==> src/rtl/fir_mac_serial.sv <==
// Serial FIR engine: snapshots the tap line on start and accumulates one
// tap*coeff product per clock through a single shared multiplier.
//
//   state | meaning
//   ------+--------------------------------------------------------------
//   IDLE  | waiting for i_start_calc; o_busy low
//   CALC  | accumulating snap[index]*coeff[index], one tap per clock
module fir_mac_serial #(
   parameter int TOTAL_TAPS   = 9,
   parameter int BITS_PER_TAP = 8,
   parameter int COEFF_BITS   = 8,
   parameter int TOTAL_BITS   = TOTAL_TAPS*BITS_PER_TAP,
   parameter int ACC_BITS     = BITS_PER_TAP+COEFF_BITS+$clog2(TOTAL_TAPS)
) (
   input  logic                           clk,
   input  logic                           reset,
   input  logic                           i_start_calc,
   input  logic [TOTAL_BITS-1:0]          i_taps,
   input  logic [TOTAL_TAPS*COEFF_BITS-1:0] i_coeffs,
   output logic [ACC_BITS-1:0]            o_value,
   output logic                           o_valid,
   output logic                           o_busy,
   output logic                           o_overrun
);

   localparam int IDX_BITS  = (TOTAL_TAPS > 1) ? $clog2(TOTAL_TAPS) : 1;
   localparam int PROD_BITS = BITS_PER_TAP + COEFF_BITS;
   localparam logic [IDX_BITS-1:0] LAST_IDX = IDX_BITS'(TOTAL_TAPS-1);

   typedef enum logic {IDLE, CALC} state_t;

   state_t                  state, state_next;
   logic [IDX_BITS-1:0]     index, index_next;
   logic [ACC_BITS-1:0]     acc, acc_next, acc_sum;
   logic [TOTAL_BITS-1:0]   snap, snap_next;
   logic [ACC_BITS-1:0]     value_next;
   logic                    valid_next;
   logic                    overrun_next;

   logic signed [BITS_PER_TAP-1:0] tap_cur;
   logic signed [COEFF_BITS-1:0]   coeff_cur;
   logic signed [PROD_BITS-1:0]    prod;
   logic [ACC_BITS-1:0]            prod_ext;

   // Coefficients are read live; only the taps are frozen in the snapshot.
   assign tap_cur   = snap[index*BITS_PER_TAP +: BITS_PER_TAP];
   assign coeff_cur = i_coeffs[index*COEFF_BITS +: COEFF_BITS];
   assign prod      = tap_cur * coeff_cur;
   assign prod_ext  = {{(ACC_BITS-PROD_BITS){prod[PROD_BITS-1]}}, prod};
   assign acc_sum   = acc + prod_ext;
   assign o_busy    = (state == CALC);

   always_ff @(posedge clk) begin
      if (reset) begin
         state     <= IDLE;
         index     <= '0;
         acc       <= '0;
         snap      <= '0;
         o_value   <= '0;
         o_valid   <= 1'b0;
         o_overrun <= 1'b0;
      end else begin
         state     <= state_next;
         index     <= index_next;
         acc       <= acc_next;
         snap      <= snap_next;
         o_value   <= value_next;
         o_valid   <= valid_next;
         o_overrun <= overrun_next;
      end
   end

   always_comb begin
      state_next   = state;
      index_next   = index;
      acc_next     = acc;
      snap_next    = snap;
      value_next   = o_value;
      valid_next   = 1'b0;
      overrun_next = o_overrun;
      case (state)
         IDLE: begin
            if (i_start_calc) begin
               snap_next  = i_taps;
               acc_next   = '0;
               index_next = '0;
               state_next = CALC;
            end
         end
         CALC: begin
            if (i_start_calc) overrun_next = 1'b1;
            acc_next = acc_sum;
            if (index == LAST_IDX) begin
               value_next = acc_sum;
               valid_next = 1'b1;
               index_next = '0;
               state_next = IDLE;
            end else begin
               index_next = index + 1'b1;
            end
         end
         default: state_next = IDLE;
      endcase
   end

endmodule

==> config.mk <==
export PLATFORM = asap7
export DESIGN_NAME = fir_mac_serial
export DESIGN_NICKNAME = d
export VERILOG_FILES = /design/src/rtl/fir_mac_serial.sv
export SDC_FILE = /design/constraint.sdc
export NUM_CORES = 1
export LEC_CHECK = 0
export BUFFER_PORTS_ARGS = -buffer_cell BUFx4_ASAP7_75t_R
export CAP_MARGIN = 10
export CORE_AREA = 2 2 18.7 27.1
export CORNER = BC
export CTS_CLUSTER_SIZE = 30
export DETAILED_ROUTE_END_ITERATION = 8
export DIE_AREA = 0 0 20.7 29.1
export SETUP_SLACK_MARGIN = 40.0
export SLEW_MARGIN = 30
export SYNTH_ARGS = -nofsm -noshare
export SYNTH_HDL_FRONTEND = slang
export SYNTH_SLANG_ARGS = --single-unit
==> constraint.sdc <==
# times in ps, capacitances in fF
create_clock -name clk -period 1260 [get_ports clk]
set_clock_uncertainty 15 [all_clocks]
set_input_delay 63 -clock clk [delete_from_list [all_inputs] [get_ports clk]]
set_output_delay 63 -clock clk [all_outputs]
set_load 3 [all_outputs]
==> impl_metrics.ini, run 1 <==
[outcome]
status = completed

[global_route]
grt_max_degree = 145
gr-usage-all-layers_pct = 7.094
grt_overflow = 0
grt_pass1_vias = 9645
grt_pass1_wl_um = 5377

[worst_setup_path]
worstReg2RegStart = index[0]
r2r-end = acc[18]
r2r_cells = 24
r2r_slack_ps = 326
endpoint_kind = flop
cp-endpoint = acc[18]
critical_path_class = flop to flop
start_kind = flop
arrival_ps = 975
required_ps = 1301
cp_max_fo = 35
cp-startpoint = index[0]

[floorplan]
rows = 92
die_h_um = 29.10
die_w_um = 20.70
die-area_um2 = 602.4
coreArea_um2 = 413.1
start_util_pct = 33.63
ios = 170

[final_layout]
drive_gt1_share_pct = 45.07
final_cells = 1453
fin_nets = 1454
fillers = 2090
insertedDiodeCount = 0
area_delta_synth_final_pct = 17.67

[sta]
hold_slack_ps = 8.650
rsz0062_at_grt = false
period_share_pct = 74.11
max_freq_mhz = 1071
period_needed_ps = 933.8
worst_pin_slew_ps = 198.1
final_hold_viol_count = 0
setup-tns-final_ps = 0
setup_viol = 0
relSlewSlack_pct = 38.08
drv_slew = 0

[pwr]
pwr-share-seq_pct = 14.5
internal_power_mw = 0.7611
p_per_area_nw_per_um2 = 7560
ir_drop_mv = 4.517
switching_share_pct = 38.41
finalPower_mw = 1.236
comb_power_share_pct = 66.8
p_leak_nw = 112.4
clkPwrFrac_pct = 18.7
p_sw_mw = 0.4748

[route]
firstDrtPassIters = 4
via_per_inst = 6.984
wl_m3_um = 1873
wl_um = 3550
m2_length_um = 1210
route.m4.wl_um = 296
wl_per_cell_um = 2.443
vias = 10150
drc = 0
drtIter0Drc = 254
ant_nets = 0

[place]
place_inst = 1420
hpwlAfterDp_um = 2833
gp_congestion = 0.5627
io_buffers = 169

[logic_synthesis]
synthArstFlopShare_pct = 0
ys_seq_area_share_pct = 24.97
synth.distinct_cells = 45
ys_top_cells_by_count = INVx1 (167), NAND2x1 (154), OA211x2 (132)
ys_warn_count = 1
ys_ff_latch = 119
synthesis.nets = 1344
synth_top_area_share_pct = 24.97
ys.flop_type = DFFHQNx1
syn-instance-count = 1147
yosysMostFrequentCell = INVx1
synth_area_um2 = 138.9
syn_area_per_cell_um2 = 0.1211
ys_top_cells_by_area = DFFHQNx1 (25%), OA211x2 (11%), NAND2x1 (9.7%)
synth_top_area_cell = DFFHQNx1

[clocking]
cts_setup_buffers = 0
cts_buffers = 17
cts.repair.resized = 0
clock-sinks = 119
htree_num_levels = 4
cts_tree = built
clockBufferDepth = 2
cts_hold_buf = 0
cts.clk_slew.worst_paths_ps = 10
ctsRootBufferMaster = BUFx8
clock_latency_ps = 67

[min_path]
hold_start = reset
min_path_type = input port to flop

[flow_run]
drv_cap = 0
==> registers in the layout, indices dropped and copies added (netlist names) <==
| name | count |
|---|---|
| snap | 72 |
| acc | 20 |
| o_value | 20 |
| index | 4 |
| o_busy | 1 |
| o_overrun | 1 |
| o_valid | 1 |
==> how the worst min path moves through the flow <==
stage | end | cells past startpoint
after global routing | snap[45] | 2
final | acc[4] | 2
after floorplan | o_value[0] | 1
after CTS | snap[13] | 2
after global placement | o_value[9] | 1
after detailed placement | o_value[10] | 1
==> stage by stage <==
step	setup WS [ps]	cell area, µm²	util, %
global route	287.6	163.5	39.58
global placement	332.7	155.5	37.64
CTS	316.5	162.9	39.42
finish	326.2	163.5	39.58
detailed placement	319.4	155.5	37.64
floorplan	408.0	138.9	-
==> routing by layer <==
| metal | part of all wire [%] | vias up | GRT usage (%) |
|---|---|---|---|
| M1 | - | 3947 | - |
| M2 | 34 | 5618 | 13.52 |
| M3 | 53 | 462 | 15.41 |
| M4 | 8.3 | 121 | 2.870 |
| M5 | 4.8 | 0 | 2.561 |
| M6 | 0 | 0 | 0 |
| M7 | 0 | - | 0 |
==> worst max-delay path: stages, from the launching register on <==
cell and delay, ps:
DFFHQNx2 83, INVx1 96, AO211x2 47, OA211x2 22
OAI22x1 37, NAND2x1 31, INVx1 22, FAx1 70
INVx1 57, FAx1 42, INVx1 17, FAx1 31
INVx1 12, FAx1 68, XOR2x2 38, XNOR2x2 30
AO22x1 20, AO221x1 23, NAND2x1 15, MAJx2 23
MAJx2 20, MAJx2 24, OR4x1 23, AND5x1 32
OR3x1 13
==> power by group through the flow <==
stage | combinational [mW] | sequential [mW] | clock, mW
after floorplan | 0.759 | 0.178 | 0
after global placement | 0.821 | 0.183 | 0
after detailed placement | 0.826 | 0.183 | 0
after CTS | 0.828 | 0.179 | 0.234
after global routing | 0.857 | 0.180 | 0.238
final | 0.825 | 0.179 | 0.231
==> cell families (layout without fill, tap and decap cells) <==
group,count (synthesis),in the layout,synth area share [%]
AND/OR/NAND/NOR,355,355,22.82
AO/OA/AOI/OAI,272,272,24.02
buffers and inverters,252,374,9.990
flip-flops,119,119,24.97
adder cells (fa/ha/maj),78,78,9.990
XOR/XNOR,71,71,8.206
==> cell type report <==
class                           count  area (µm²)  area share, %
Multi-Input combinational cell    776       90.43          55.31
Sequential cell                   119       34.72          21.23
Timing Repair Buffer              175       18.30          11.19
Inverter                          168       7.363          4.503
Clock buffer                       24       6.678          4.084
Tap cell                          184       5.365          3.282
Clock inverter                      7      0.6561         0.4013
==> cells in the final DEF (no fill, tap or decap), types with 5 or more instances in the layout <==
cell type	n
OR4x1	8
OAI21x1	14
BUFx16f	18
DFFHQNx1	118
NAND2x1	153
AOI211x1	6
MAJx2	28
OR3x1	44
INVx1	167
BUFx4	169
XNOR2x2	48
AO32x1	13
NOR2x1	34
AO22x1	8
FAx1	50
AND4x1	5
OA211x2	132
AO211x2	6
OAI22x1	13
AO221x1	7
AOI21x1	8
OA21x2	26
AND2x2	72
AND3x1	16
OR2x2	14
AO21x1	22
XOR2x2	22
Note: power is estimated with default switching activity, not from simulation.
==> run 2, diff against run 1 <==
==> constraint.sdc (replaced) <==
# times in ps, capacitances in fF
create_clock -name clk -period 970 [get_ports clk]
set_clock_uncertainty 15 [all_clocks]
set_input_delay 48.5 -clock clk [delete_from_list [all_inputs] [get_ports clk]]
set_output_delay 48.5 -clock clk [all_outputs]
set_load 3 [all_outputs]
==> run 2 against run 1 <==
Compared with the run above: combinational power rose by 31%; global-route usage barely moved; sequential share of layout area fell by 0.94 points; worst setup slack got worse by 230 ps; maximum frequency rose by 6.7%; critical path depth fell by 1; critical endpoint unchanged.
==> impl_metrics.ini, run 2 (synthesis results as in run 1) <==
[sta]
max_freq_mhz = 1143
relSlewSlack_pct = 41.29
drv_slew = 0
setup_viol = 0
final_hold_viol_count = 0
period_share_pct = 90.19
worst_pin_slew_ps = 187.9
setup-tns-final_ps = 0
period_needed_ps = 874.8
rsz0062_at_grt = false

[route]
ant_nets = 0
wl_per_cell_um = 2.344
vias = 10480
drc = 0
wl_um = 3589
drtIter0Drc = 214
via_per_inst = 6.842
firstDrtPassIters = 3

[clocking]
clock_latency_ps = 67
ctsRootBufferMaster = BUFx8
htree_num_levels = 4
cts_setup_buffers = 0
cts_tree = built
clock-sinks = 119
cts.clk_slew.worst_paths_ps = 9
clockBufferDepth = 2
cts_buffers = 17

[worst_setup_path]
arrival_ps = 913
cp_max_fo = 36
required_ps = 1008
r2r_cells = 23
r2r_slack_ps = 95
start_kind = flop
worstReg2RegStart = index[0]
cp-startpoint = index[0]
critical_path_class = flop to flop
r2r-end = acc[18]
endpoint_kind = flop

[floorplan]
die-area_um2 = 602.4
die_w_um = 20.70
ios = 170
coreArea_um2 = 413.1
rows = 92
die_h_um = 29.10
start_util_pct = 33.63

[pwr]
switching_share_pct = 36.97
pwr-share-seq_pct = 13.8
finalPower_mw = 1.683
p_leak_nw = 118.4
p_per_area_nw_per_um2 = 9837
p_sw_mw = 0.6221
internal_power_mw = 1.061
comb_power_share_pct = 64.4
clkPwrFrac_pct = 21.7
ir_drop_mv = 4.828

[final_layout]
fillers = 2051
layout_commonest_cell = BUFx4
insertedDiodeCount = 0
largest_register = snap
reg.largest.list = snap (72), acc (20), o_value (20)
fin_nets = 1531
layout_common_cells = BUFx4 (169), INVx1 (166), NAND2x1 (153)
largest_reg_flops = 72
multi_input_area_um2 = 90.43
fin_util_pct = 41.41
area_delta_synth_final_pct = 23.13
layout.area.seq_um2 = 34.72
drive_gt1_share_pct = 48.33

[place]
gp_congestion = 0.5715
hpwlAfterDp_um = 2864
io_buffers = 169

[global_route]
grt_max_degree = 145
grt_overflow = 0
grt_pass1_wl_um = 5475
grt_pass1_vias = 9881
gr-usage-all-layers_pct = 7.132

[min_path]
hold_path_end = snap[55]
hold_start = i_taps[55]
whs_path_depth = 2
min_path_type = input port to flop

[flow_run]
drv_cap = 0

[outcome]
status = completed
run 2: cell types whose count changed in the layout (fill, tap and decap cells not counted), sizes merged:
| cell | change |
|---|---|
| INV | -4 |
| BUF | +82 |
run 2: how the worst max path moves through the flow:
stage | to | depth (start not counted)
5_1_grt | acc[18] | 23
4_1_cts | acc[18] | 24
3_3_place_gp | acc[18] | 24
2_1_floorplan | o_value[19] | 32
6_report | acc[18] | 23
3_5_place_dp | acc[18] | 24
run 2: power groups by stage:
stage	registers (mW)	logic [mW]	clock network, mW
2_1_floorplan	0.232	0.986	0
3_3_place_gp	0.237	1.08	0
3_5_place_dp	0.238	1.08	0
4_1_cts	0.233	1.09	0.368
5_1_grt	0.234	1.13	0.375
6_report	0.233	1.08	0.366
run 2: metrics by stage:
stage               hold WS, ps  setup WS (ps)  cell area (µm²)  cells
detailed placement        21.07          69.16            156.1   1426
finish                    4.035          95.18            171.1   1531
global route             0.7822          61.58            171.1   1531
floorplan                 19.37          118.0            138.9   1147
CTS                     0.02339          70.30            170.4   1529
global placement          20.76          85.76            156.1   1426
run 2: per-layer routing:
metal	track usage, %	up-vias	routed length [µm]
M7	0	-	0
M3	15.86	471	1918
M2	13.82	5791	1239
M5	2.261	0	146
M1	-	4102	-
M4	2.466	111	283
M6	0	0	0
run 2: layout make-up:
class                      count  area share, %
sequential                   119          20.29
multi-input combinational    776          52.85
inverter                     168          4.312
timing repair buffer         252          14.06
tap                          184          3.136
clock inverter                 3         0.1449
clock buffer                  29          5.199
run 2: repair_timing:
| action | in CTS | in global routing |
|---|---|---|
| endpoints found under the setup margin | 0 | 2 |
| gates resized for setup | 0 | 1 |
| endpoints found under the hold margin | 71 | 0 |
| hold buffers | 71 | 0 |
run 2: critical path, cell delays in order (launching register included):
cell	delay (ps)
DFFHQNx2	71
BUFx3	46
AND4x1	73
AO32x1	48
NAND2x1	16
INVx1	24
FAx1	72
INVx1	58
FAx1	45
INVx1	17
FAx1	31
INVx1	13
FAx1	67
XOR2x2	38
XNOR2x2	30
AO22x1	21
AO221x1	24
NAND2x1	15
MAJx2	22
MAJx2	20
MAJx2	24
OR4x1	23
AND5x1	32
OR3x1	13
